File: src/rtl/cpu_pkg.sv
// Shared CPU pipeline definitions: reset PC, NOP encoding, fetch exception codes,
// fetch FSM encoding and the IF/ID payload layout.
package cpu_pkg;

  localparam logic [63:0] RESET_PC_DEFAULT       = 64'h0000_0000_8000_0000;
  localparam logic [31:0] NOP_INSTR              = 32'h0000_0013;
  localparam logic [3:0]  EXC_INSTR_MISALIGNED   = 4'd0;
  localparam logic [3:0]  EXC_INSTR_ACCESS_FAULT = 4'd1;

  typedef enum logic {
    RUN  = 1'b0,
    HALT = 1'b1
  } fetch_state_t;

  typedef struct packed {
    logic [63:0] pc;
    logic [31:0] instr;
    logic        exc_en;
    logic [3:0]  exc_code;
    logic [63:0] exc_val;
  } if_entry_t;

  localparam if_entry_t IF_ENTRY_RESET = '{
    pc:       64'h0,
    instr:    NOP_INSTR,
    exc_en:   1'b0,
    exc_code: 4'h0,
    exc_val:  64'h0
  };

endpackage

File: src/rtl/if_id_reg.sv
// IF/ID payload register: flush clears valid, load captures a new entry, otherwise holds.
// One-cycle latency; the payload is bit-stable while held so decode can stall indefinitely.
module if_id_reg
  import cpu_pkg::*;
(
  input  logic      clk,
  input  logic      rst_n,
  input  logic      load,
  input  logic      flush,
  input  if_entry_t entry_dat,
  output logic      entry_vld,
  output if_entry_t entry_q
);

  // Flush only drops the valid bit; the stale payload is never observed by decode.
  always_ff @(posedge clk or negedge rst_n) begin
    if (!rst_n) begin
      entry_vld <= 1'b0;
      entry_q   <= IF_ENTRY_RESET;
    end else if (flush) begin
      entry_vld <= 1'b0;
    end else if (load) begin
      entry_vld <= 1'b1;
      entry_q   <= entry_dat;
    end
  end

endmodule

File: src/rtl/fetch_stage.sv
// Instruction fetch: owns the PC, samples combinational imem into IF/ID, handles redirects
// and halts after a fault entry. One entry per cycle; holds PC and entry while decode stalls.
module fetch_stage
  import cpu_pkg::*;
#(
  parameter logic [63:0] RESET_PC = RESET_PC_DEFAULT,
  parameter int          XLEN     = 64
) (
  input  logic            clk,
  input  logic            rst_n,
  output logic [XLEN-1:0] pc_addr,
  input  logic [31:0]     imem_instr,
  input  logic            imem_exc_en,
  input  logic [3:0]      imem_exc_code,
  input  logic [XLEN-1:0] imem_exc_val,
  input  logic            redirect_en,
  input  logic [XLEN-1:0] redirect_pc,
  input  logic            id_ready,
  output logic            if_valid,
  output logic [XLEN-1:0] if_pc,
  output logic [31:0]     if_instr,
  output logic            if_exc_en,
  output logic [3:0]      if_exc_code,
  output logic [XLEN-1:0] if_exc_val
);

  logic [63:0]  pc;
  fetch_state_t state;
  logic         advance;
  logic         load;
  logic         flush;
  logic         fault;
  if_entry_t    entry_dat;
  if_entry_t    entry_q;

  assign advance = !if_valid || id_ready;
  assign load    = !redirect_en && (state == RUN) && advance;
  // In HALT the consumed fault entry is retired without a replacement fetch.
  assign flush   = redirect_en || ((state == HALT) && if_valid && id_ready);

  always_comb begin
    fault     = 1'b0;
    entry_dat = '{pc: pc, instr: imem_instr, exc_en: 1'b0, exc_code: 4'h0, exc_val: 64'h0};
    if (pc[1:0] != 2'b00) begin
      fault     = 1'b1;
      entry_dat = '{pc: pc, instr: NOP_INSTR, exc_en: 1'b1,
                    exc_code: EXC_INSTR_MISALIGNED, exc_val: pc};
    end else if (imem_exc_en) begin
      fault     = 1'b1;
      entry_dat = '{pc: pc, instr: NOP_INSTR, exc_en: 1'b1,
                    exc_code: imem_exc_code, exc_val: imem_exc_val};
    end
  end

  always_ff @(posedge clk or negedge rst_n) begin
    if (!rst_n) begin
      pc    <= RESET_PC;
      state <= RUN;
    end else if (redirect_en) begin
      pc    <= redirect_pc;
      state <= RUN;
    end else if (load) begin
      if (fault) state <= HALT;
      else       pc    <= pc + 64'd4;
    end
  end

  if_id_reg u_if_id_reg (
    .clk       (clk),
    .rst_n     (rst_n),
    .load      (load),
    .flush     (flush),
    .entry_dat (entry_dat),
    .entry_vld (if_valid),
    .entry_q   (entry_q)
  );

  assign pc_addr     = pc;
  assign if_pc       = entry_q.pc;
  assign if_instr    = entry_q.instr;
  assign if_exc_en   = entry_q.exc_en;
  assign if_exc_code = entry_q.exc_code;
  assign if_exc_val  = entry_q.exc_val;

endmodule

File: config.mk
export PLATFORM = ihp-sg13g2
export DESIGN_NAME = fetch_stage
export DESIGN_NICKNAME = d
export VERILOG_FILES = /design/src/rtl/cpu_pkg.sv /design/src/rtl/if_id_reg.sv /design/src/rtl/fetch_stage.sv
export SDC_FILE = /design/constraint.sdc
export NUM_CORES = 1
export LEC_CHECK = 0
export ABC_AREA = 1
export ABC_CLOCK_PERIOD_IN_PS = 1900
export BUFFER_PORTS_ARGS = -buffer_cell sg13g2_buf_2
export CAP_MARGIN = 20
export CORE_MARGIN = 30
export CORE_UTILIZATION = 48
export DETAILED_ROUTE_END_ITERATION = 7
export PLACE_DENSITY = 0.82
export RECOVER_POWER = 50
export SETUP_SLACK_MARGIN = 0.2
export SYNTH_ARGS = -nofsm -noshare
export SYNTH_HDL_FRONTEND = slang
export SYNTH_HIERARCHICAL = 1
export SYNTH_SLANG_ARGS = --single-unit
File: constraint.sdc
create_clock -name clk -period 1.9 [get_ports clk]
set_input_delay 0.38 -clock clk [delete_from_list [all_inputs] [get_ports clk]]
set_output_delay 0.38 -clock clk [all_outputs]
set_load 0.01 [all_outputs]
# Word-level counts from Yosys, hierarchy flattened
# Index checks and enable logic that the tools add are counted.
# Widths: inputs -> output; s select.
[op_classes]
n_addsub = 1
multipliers = 0
div_mod_pow = 0
magnitude_cmp = 0
n_eq_ne = 1
shift = 0
muxes = 12
n_bitwise = 2
reduce_logical = 15
[op_table]
columns = ["cell", "n"]
rows = [
  ["$mux 101", 2],
  ["$mux 64", 3],
  ["$add 64x3->64 const B", 1],
  ["$reduce_bool 2->1", 4],
  ["$mux 1", 7],
  ["$reduce_and 2->1", 3],
  ["$logic_and 1x1->1", 4],
  ["$logic_not 1->1", 2],
  ["$logic_or 1x1->1", 2],
  ["$ne 2x2->1 const B", 1],
  ["$not 1->1", 2],
]
[totals]
regBits = 231
latchBits = 0
ramBits = 0
rom_bits = 0
inputBits = 169
out_inout_bits = 230
wordCells = 39
n_memories = 0

# Logic depth before layout (Yosys ltp)
# Gate-level depths: netlist (run 1).
[depth]
word_depth = 5
mapped_depth = 18
depth_no_buf = 18

# Hierarchy
# The synthesis (run 1) kept the hierarchy.
[modules_own_cells]
columns = ["mod", "n_inst", "cells_each", "area_each_um2", "seq_area_each_um2"]
rows = [
  ["if_id_reg", 1, 727, 12853.2, 8132.1],
  ["fetch_stage", 1, 853, 9771.2, 3184.3],
]

# Least setup slack after synthesis (run 1)
# OpenSTA, ideal clock, no wires.
[synth_path]
path_type = "flip-flop to flip-flop"
from = "register pc[3] (netlist: pc_addr[3])"
to = "register pc[57] (netlist: pc_addr[57])"
setup_ps = 119
arrival_time_ps = 1982
required_time_ps = 1781
slack_ps = -201
stages_incl_launch_ff = 16
n_path_buf = 0
period_less_slack_ps = 2101
cell_sequence = "dfrbpq_1 -> nand2_2 -> nor3_2 -> nand4_1 -> nor3_2 -> nand4_1 -> nor3_2 -> nand4_1 -> nor3_2 -> nand3_1 -> nor3_2 -> nand3_1 -> nand2_1 -> nand3_1 -> nand2_1 -> nand2_2"
[synth_between]
elab_chain_cells = 4
[synth_rtl]
columns = ["item", "line_no", "source"]
rows = [
  ["from (decl)", "fetch_stage.sv:27", "logic [63:0] pc;"],
  ["from (signal assigned)", "fetch_stage.sv:60", "pc <= redirect_pc;"],
  ["from (signal assigned)", "fetch_stage.sv:64", "else pc <= pc + 64'd4;"],
  ["$add 64x3->64", "fetch_stage.sv:64", ""],
  ["$mux 64", "fetch_stage.sv:63", "if (fault) state <= HALT;"],
  ["$mux 64", "fetch_stage.sv:62", "end else if (load) begin"],
  ["$mux 64", "fetch_stage.sv:59", "end else if (redirect_en) begin"],
]
# No other way between the ends. The select of a mux whose other input is x is not followed.
# A chain may end at the register's enable or synchronous reset.

# Worst setup path after layout (run 1)
[layout_path]
from = "register pc[2] (netlist: pc_addr[2])"
to = "register pc[5] (netlist: pc_addr[5])"
# The elaborated chain is that of the path after synthesis.

==> flow_summary_export.csv, run 1 <==
group,metric,value,unit
sta,rsz0062_at_grt,"yes",
setup_path,slowest_stage,"dfrbpq_2",
sta,fmax,420,MHz
layout,nets,2373,
synthesis,synth_xor_area_share,0.577,%
hold_path,hold_start,"redirect_pc[1]",
synthesis,synth-seq-cells,231,
sta,hold_viol_final,0,
routing,ant_nets,0,
setup_path,required,2050,ps
floorplan,num_tap_cells,0,
synthesis,yosysSeqAreaShare,50.0,%
layout,layout-drive-gt1-share,22.0,%
cts,cts_buffers,38,
floorplan,die_y,277,um
pwr,power_density,549,nW/um2
setup_path,reg2reg_from,"pc_addr[2]",
synthesis,syn-cell-area,22600,um2
routing,route.detailed.drc,0,
layout,final_cell_mix,"nand2_1 (420), buf_1 (382), buf_2 (352)",
synthesis,synth_top_area_share,50.0,%
cts,clkLatencyLatePin,300,ps
routing,routed_wl,71900,um
grt,grt_max_degree,9,
sta,maxSlewViolCount,0,
routing,drtIter0Drc,994,
setup_path,crit_path_frequent_cell,"buf_1",
routing,vias,13600,
grt,antenna_found_initial,0,
synthesis,postSynthAreaPerCell,14.3,um2
placement,gp_congestion,0.615,
synthesis,syn_nets,1749,
grt,grt.overflow.total,0,
floorplan,start_util,48.5,%
pwr,p_leak,1280,nW
flow_run,maxCapViolations,0,
sta,fin_crit,2380,ps
sta,setup_viol,43,
synthesis,yosys.area_share.simple,30.6,%
cts,clock_path_buffers,3,
layout,design_area,29300,um2
cts,cts_root_buf,"buf_8",
layout,syn2layout_area_growth,29.6,%
placement,placed_area,26800,um2
routing,dr.pass1.iters,5,
cts,htree_levels,3,
grt,grt_use_total,11.7,%
sta,slew_headroom,88.3,%
floorplan,die_x,277,um
sta,fin_crit_sh,125,%
floorplan,dieArea,76800,um2
setup_path,arrival,2530,ps
cts,cts_tree,"done",
synthesis,synth-compound-area-share,8.98,%
cts,path_clk_slew,20,ps
synthesis,synth_area_leaders,"dfrbpq_1 (50%), nand2_1 (14%), nand3_1 (11%)",
placement,dp_hpwl,57500,um
setup_path,startpoint,"pc_addr[2]",
sta,worst-slew-pin-transition,293,ps
floorplan,io_pins,399,
pwr,power.total,16.1,mW
floorplan,coreArea,46600,um2
sta,hold_slack,256,ps
sta,fin_tns_setup,-12880,ps
sta,setup_slack,-483,ps
synthesis,synthMuxAreaShare,0,%
sta,drv_fanout,0,
setup_path,crit_path_end_kind,"flip-flop",
grt,grt_pass1_vias,13200,
synthesis,yosysTopAreaCell,"dfrbpq_1",
status,violations,"negative setup slack",
layout,stdcell_count,2206,
setup_path,crit_fanout,2,
floorplan,rows,57,
hold_path,min_path_type,"in2reg",
setup_path,start_kind,"flip-flop",
layout,diodes,0,
synthesis,yosysWarnings,4,
routing,viasPerCell,6.17,
layout,mostFrequentLayoutCell,"nand2_1",
layout,final_util,62.9,%
cts,clkSinkCount,231,
grt,grt_pass1_wl,103000,um
status,outcome,"finished with violations",
cts,ctsHoldBuffers,0,
sta,fin_skew,11.5,ps
synthesis,synth_comb_area_leader,"simple AND/OR/NAND/NOR gates",
placement,numPortBuffers,398,
pwr,peakVddDrop,17.6,mV
setup_path,critPathKind,"reg2reg",
synthesis,synth.distinct_cells,27,
placement,post-place-ws,-323,ps
placement,dp.cells,2079,
setup_path,cp_slowest_stage_delay,190,ps
synthesis,synth_cells,1580,
routing,wl_per_cell,32.6,um
-- registers in the layout, summed over array words and instances (netlist names) --
register / flops
u_if_id_reg/entry_q: 165
pc_addr: 64
state: 1
u_if_id_reg/entry_vld: 1
-- layout make-up --
class | count | area [um2]
Clock buffer | 41 | 1660
Clock inverter | 1 | 5.44
Fill cell | 2409 | 17300
Inverter | 111 | 635
Multi-Input combinational cell | 1067 | 9290
Sequential cell | 231 | 11300
Timing Repair Buffer | 755 | 6410
-- logic make-up (layout without fill, tap and decap cells) --
group	after synthesis	count (layout)
AND/OR/NAND/NOR	846	846
buffers and inverters	282	908
flip-flops	231	231
AO/OA/AOI/OAI	212	212
XOR/XNOR	9	9
-- routing by layer --
metal   share of wire, %  wire (um)  GRT usage [%]
Metal2                49      35500           28.8
Metal4               6.2       4460          0.901
Metal5                 0          0              0
Metal3                44      31900           18.4
-- critical path: cells and delay by family (launching register included) --
family | cells | cell delay [ps]
AO/OA/AOI/OAI | 1 | 170
buffers and inverters | 24 | 1670
AND/OR/NAND/NOR | 2 | 140
XOR/XNOR | 1 | 80
flip-flops | 1 | 190
-- what timing repair did --
action                     4_1_cts  5_1_grt
pin swaps                       21       33
gates resized for setup         37       54
setup buffers                   58       27
setup endpoints to repair       47       68
-- final timing paths --
kind / slack [ps] / cells after the start / to
min in group asynchronous: 570 / 2 / u_if_id_reg/entry_q[24]
max reg2reg: -480 / 28 / pc_addr[5]
max: -480 / 28 / pc_addr[5]
min reg2reg: 280 / 2 / u_if_id_reg/entry_q[85]
min: 260 / 3 / pc_addr[1]
max in group asynchronous: 640 / 4 / u_if_id_reg/entry_q[161]
-- where the power goes --
group | internal, mW | total (mW) | switching [mW]
Clock | 2.79 | 4.28 | 1.49
Combinational | 1.20 | 3.13 | 1.92
Sequential | 8.18 | 8.69 | 0.512
Total | 12.2 | 16.1 | 3.92
-- Yosys cell counts --
library cell	instances
nand2_1	435
nand3_1	265
dfrbpq_1	231
buf_1	131
o21ai_1	116
inv_1	108
a21oi_1	53
nor2_1	44
nor2b_1	36
a22oi_1	31
buf_8	20
buf_2	19
nand2b_1	16
nor3_1	15
nand4_1	13
xnor2_1	9
a21o_1	7
nor3_2	7
nand3b_1	6
a221oi_1	5
nand2_2	4
inv_2	3
nor4_1	2
and2_1	1
buf_4	1
nor2_2	1
nor4_2	1
Power figures use the tool's default switching activity.
==> run 2: changes to the inputs <==
Settings changed: BUFFER_PORTS_ARGS -buffer_cell sg13g2_buf_2 to -buffer_cell sg13g2_buf_1.
==> flow_summary_export.csv, run 2 (synthesis results as in run 1) <==
group,metric,value,unit
layout,stdcell_count,2210,
sta,worst-slew-pin-transition,323,ps
grt,antenna_found_initial,0,
floorplan,num_tap_cells,0,
cts,cts_buffers,38,
setup_path,critPathKind,"reg2reg",
cts,htree_levels,3,
placement,numPortBuffers,398,
routing,route.detailed.drc,0,
floorplan,dieArea,76800,um2
sta,maxSlewViolCount,0,
layout,largest_reg_flops,165,
status,violations,"negative setup slack",
floorplan,rows,57,
floorplan,die_x,277,um
layout,final_cell_mix,"buf_1 (712), nand2_1 (418), nand3_1 (265)",
pwr,p_leak,1290,nW
layout,top_register,"u_if_id_reg/entry_q",
floorplan,start_util,48.5,%
floorplan,io_pins,399,
grt,grt_pass1_vias,13100,
sta,hold_slack,263,ps
routing,ant_nets,0,
setup_path,crit_path_end_kind,"flip-flop",
routing,wl_metal4,4180,um
setup_path,cp_num_buf_inv,5,
floorplan,die_y,277,um
pwr,power_density,554,nW/um2
cts,clkLatencyLatePin,300,ps
status,outcome,"finished with violations",
cts,path_clk_slew,30,ps
setup_path,required,2060,ps
placement,gp_congestion,0.616,
cts,clock_path_buffers,3,
grt,grt_pass1_wl,102000,um
cts,cts_tree,"done",
routing,routed_wl,70500,um
setup_path,start_kind,"flip-flop",
placement,post-place-ws,-360,ps
sta,setup_viol,42,
setup_path,slowest_stage,"nand4_1",
sta,slew_headroom,87.1,%
sta,drv_fanout,0,
sta,fin_tns_setup,-9890,ps
sta,fin_crit_sh,122,%
placement,dp.cells,2097,
setup_path,arrival,2480,ps
hold_path,min_path_type,"in2reg",
setup_path,rr_worst_depth,17,
layout,diodes,0,
layout,layout-drive-gt1-share,7.42,%
setup_path,crit_cells,17,
setup_path,r2r_slack,-420,ps
pwr,peakVddDrop,10.3,mV
cts,clkSinkCount,231,
routing,dr.pass1.iters,5,
hold_path,min_delay_path_depth,3,
sta,rsz0062_at_grt,"yes",
routing,viasPerCell,6.14,
sta,fin_skew,12.8,ps
setup_path,cp_top_family,"simple AND/OR/NAND/NOR gates",
sta,setup_slack,-416,ps
layout,syn2layout_area_growth,26.8,%
cts,cts_root_buf,"buf_8",
cts,ctsHoldBuffers,0,
sta,fin_crit,2320,ps
layout,nets,2377,
setup_path,cp_slowest_stage_delay,200,ps
layout,mostFrequentLayoutCell,"buf_1",
grt,grt_max_degree,9,
routing,metal3WireLength,31800,um
floorplan,coreArea,46600,um2
sta,hold_viol_final,0,
grt,grt.overflow.total,0,
routing,drtIter0Drc,937,
routing,drt-metal2-wl,34500,um
sta,fmax,432,MHz
layout,final_util,61.5,%
grt,grt_use_total,11.6,%
setup_path,crit_fanout,4,
flow_run,maxCapViolations,0,
routing,wl_per_cell,31.9,um
placement,dp_hpwl,57200,um
routing,vias,13600,
setup_path,path_cells,"nand2_2, nor3_2, nand4_1, nor3_2, nand4_1, buf_4, nor3_2, nand4_1, nor3_2, nand4_1, buf_4, buf_4, buf_8, buf_8, o21ai_1, nand3_1, a22oi_1",
[run 2: final cells by class]
type / count / area, um2
fill: 2456 / 18000
sequential: 231 / 11300
multi-input combinational: 1067 / 9300
timing repair buffer: 759 / 5740
clock buffer: 41 / 1660
inverter: 111 / 639
clock inverter: 1 / 5.44
[run 2: worst paths after layout]
path                                     startpoint                  endpoint
min                                 redirect_pc[14]               pc_addr[14]
max                                      pc_addr[3]               pc_addr[45]
min in group asynchronous                     rst_n  u_if_id_reg/entry_q[129]
max in group asynchronous                     rst_n   u_if_id_reg/entry_q[52]
max reg2reg                              pc_addr[3]               pc_addr[45]
min reg2reg                u_if_id_reg/entry_q[155]  u_if_id_reg/entry_q[155]
[run 2: power breakdown]
group          internal [mW]  switching (mW)  total (mW)
clock network           2.79            1.48        4.27
logic                   1.04            1.91        2.95
registers               8.18           0.491        8.67
[run 2: per-stage QoR]
stage | area, um2 | power [mW]
5_1_grt | 28700 | 16.5
3_5_place_dp | 26300 | 11.6
4_1_cts | 28400 | 15.9
6_report | 28700 | 15.9
3_3_place_gp | 26300 | 11.5
2_1_floorplan | 22700 | 10.1
[run 2: worst register-to-register path: cells and delay by family (launching register included)]
kind	cells	stage delay [ps]
and+or+nand+nor	10	1350
buffers and inverters	5	450
AOI/OAI and AO/OA	2	200
DFF	1	190
[run 2: metal layers]
metal	part of all wire [%]	GRT usage [%]	vias up
Metal5	0.068	0	-
Metal4	5.9	0.929	9
Metal3	45	18.5	583
Metal2	49	28.0	6370
Metal1	-	-	6613
[run 2: timing repair]
| item | in CTS | in global routing |
|---|---|---|
| setup buffers | 44 | 27 |
| gates cloned | 0 | 0 |
| resized for setup | 29 | 39 |
| pin swaps | 15 | 29 |
| endpoints found under the setup margin | 47 | 60 |
==> run 3: changes to the inputs <==
Settings changed: ABC_CLOCK_PERIOD_IN_PS 1900 to 2700, CORE_UTILIZATION 48 to 55, PLACE_DENSITY 0.82 to 0.89.
Clock period 1.9 ns to 2.7 ns, I/O delays scaled along.
==> flow_summary_export.csv, run 3 (synthesis results as in run 1) <==
group,metric,value,unit
pwr,peakVddDrop,11.6,mV
floorplan,die_y,263,um
cts,clkSinkCount,231,
routing,ant_nets,0,
sta,worst-slew-pin-transition,378,ps
routing,vias,13700,
sta,rsz0062_at_grt,"yes",
setup_path,crit_path_frequent_cell,"buf_1",
grt,grt_pass1_wl,101000,um
layout,layout-drive-gt1-share,6.14,%
pwr,switching_share,24.6,%
pwr,power_density,398,nW/um2
pwr,p_seq_share,54.9,%
flow_run,maxCapViolations,0,
pwr,combPwrFrac,18.2,%
pwr,p_sw,2.75,mW
placement,post-place-ws,-28.2,ps
grt,grt_use_total,12.7,%
grt,grt.overflow.total,0,
cts,clock_path_buffers,3,
cts,path_clk_slew,30,ps
placement,numPortBuffers,398,
routing,viasPerCell,6.44,
floorplan,start_util,55.8,%
setup_path,arrival,3000,ps
layout,diodes,0,
setup_path,crit_fanout,3,
sta,setup_slack,-148,ps
floorplan,die_x,263,um
cts,cts_buffers,38,
floorplan,num_tap_cells,0,
floorplan,dieArea,69100,um2
sta,fin_skew,11.4,ps
setup_path,critPathKind,"reg2reg",
setup_path,required,2860,ps
floorplan,io_pins,399,
cts,cts_root_buf,"buf_8",
routing,route.detailed.drc,0,
sta,fin_crit_sh,105,%
layout,final_cell_mix,"buf_1 (651), nand2_1 (424), nand3_1 (265)",
layout,mostFrequentLayoutCell,"buf_1",
floorplan,rows,53,
layout,largest_reg_flops,165,
pwr,p_leak,964,nW
routing,wl_per_cell,33.2,um
cts,htree_levels,3,
sta,setup_viol,10,
grt,grt_max_degree,9,
placement,dp_hpwl,55400,um
setup_path,slowest_stage,"dfrbpq_2",
placement,gp_congestion,0.636,
sta,fmax,351,MHz
setup_path,cp_slowest_stage_delay,190,ps
status,violations,"negative setup slack",
sta,drv_fanout,0,
routing,drtIter0Drc,1058,
layout,syn2layout_area_growth,24.1,%
grt,antenna_found_initial,0,
grt,grt_pass1_vias,12900,
pwr,power.total,11.2,mW
layout,nets,2301,
pwr,intPower,8.43,mW
sta,maxSlewViolCount,0,
sta,hold_viol_final,0,
hold_path,min_path_type,"reg2reg",
floorplan,coreArea,40600,um2
cts,clkLatencyLatePin,300,ps
setup_path,start_kind,"flip-flop",
routing,routed_wl,70900,um
setup_path,crit_path_end_kind,"flip-flop",
cts,ctsHoldBuffers,0,
sta,slew_headroom,84.9,%
pwr,p_clk_share,26.9,%
layout,top_register,"u_if_id_reg/entry_q",
cts,cts_tree,"done",
routing,dr.pass1.iters,5,
sta,fin_crit,2850,ps
status,outcome,"finished with violations",
## run 3: cell count changes in the layout (fill, tap and decap cells not counted), moves of 3 or more
cell | before | now
buf_8 | 16 | 19
nand2_1 | 418 | 424
buf_1 | 712 | 651
buf_4 | 9 | 3
nor2_2 | 16 | 12
inv_1 | 101 | 105
nand2_2 | 21 | 15
nor2_1 | 29 | 33
buf_2 | 31 | 18
inv_2 | 9 | 4
## run 3: repair_timing
item,CTS,global route
endpoints found under the setup margin,21,31
setup buffers,36,45
pin swaps,5,33
resized for setup,2,77
## run 3: area by class of cell
class / count / area (um2)
Timing Repair Buffer: 683 / 5210
Sequential cell: 231 / 11300
Clock buffer: 41 / 1660
Clock inverter: 1 / 5.44
Multi-Input combinational cell: 1067 / 9240
Inverter: 111 / 635
Fill cell: 1916 / 12500
## run 3: layer usage
layer	global-route usage, %	up-vias	routed length, um
Metal3	19.6	760	31200
Metal4	1.33	2	5920
Metal2	31.3	6534	33700
Metal5	0	-	12
Metal1	-	6447	-
## run 3: worst paths after layout
check	from	slack (ps)	to	cells past startpoint
max reg2reg	pc_addr[2]	-150	pc_addr[9]	34
min in group asynchronous	rst_n	790	u_if_id_reg/entry_q[138]	2
max	pc_addr[2]	-150	pc_addr[9]	34
max in group asynchronous	rst_n	1240	pc_addr[5]	4
min reg2reg	u_if_id_reg/entry_q[17]	280	u_if_id_reg/entry_q[17]	2
min	u_if_id_reg/entry_q[17]	280	u_if_id_reg/entry_q[17]	2
## run 3: stage by stage
| step | cells | utilization (%) | setup TNS (ps) | hold slack, ps | cell area (um2) |
|---|---|---|---|---|---|
| after floorplan | 1580 | - | 0 | 271 | 22600 |
| after global placement | 2011 | 62.6 | 0 | 273 | 25400 |
| after detailed placement | 2011 | 62.6 | -52.4 | 276 | 25400 |
| after CTS | 2089 | 67.4 | 0 | 284 | 27400 |
| after global routing | 2134 | 69.2 | -3660 | 293 | 28100 |
| final | 2134 | 69.2 | -551 | 284 | 28100 |
## run 3: critical path: cells and delay by family (launching register included)
family | cells | cell delay [ps]
buf+inv | 29 | 2050
simple gates | 3 | 310
flops | 1 | 190
compound gates | 2 | 170
## run 3: power by group through the flow
stage / Sequential (mW) / Clock [mW] / Combinational [mW]
2_1_floorplan: 6.20 / 0 / 0.923
3_3_place_gp: 6.11 / 0 / 1.93
3_5_place_dp: 6.14 / 0 / 1.98
4_1_cts: 6.12 / 3.00 / 2.01
5_1_grt: 6.19 / 3.12 / 2.24
6_report: 6.14 / 3.01 / 2.03
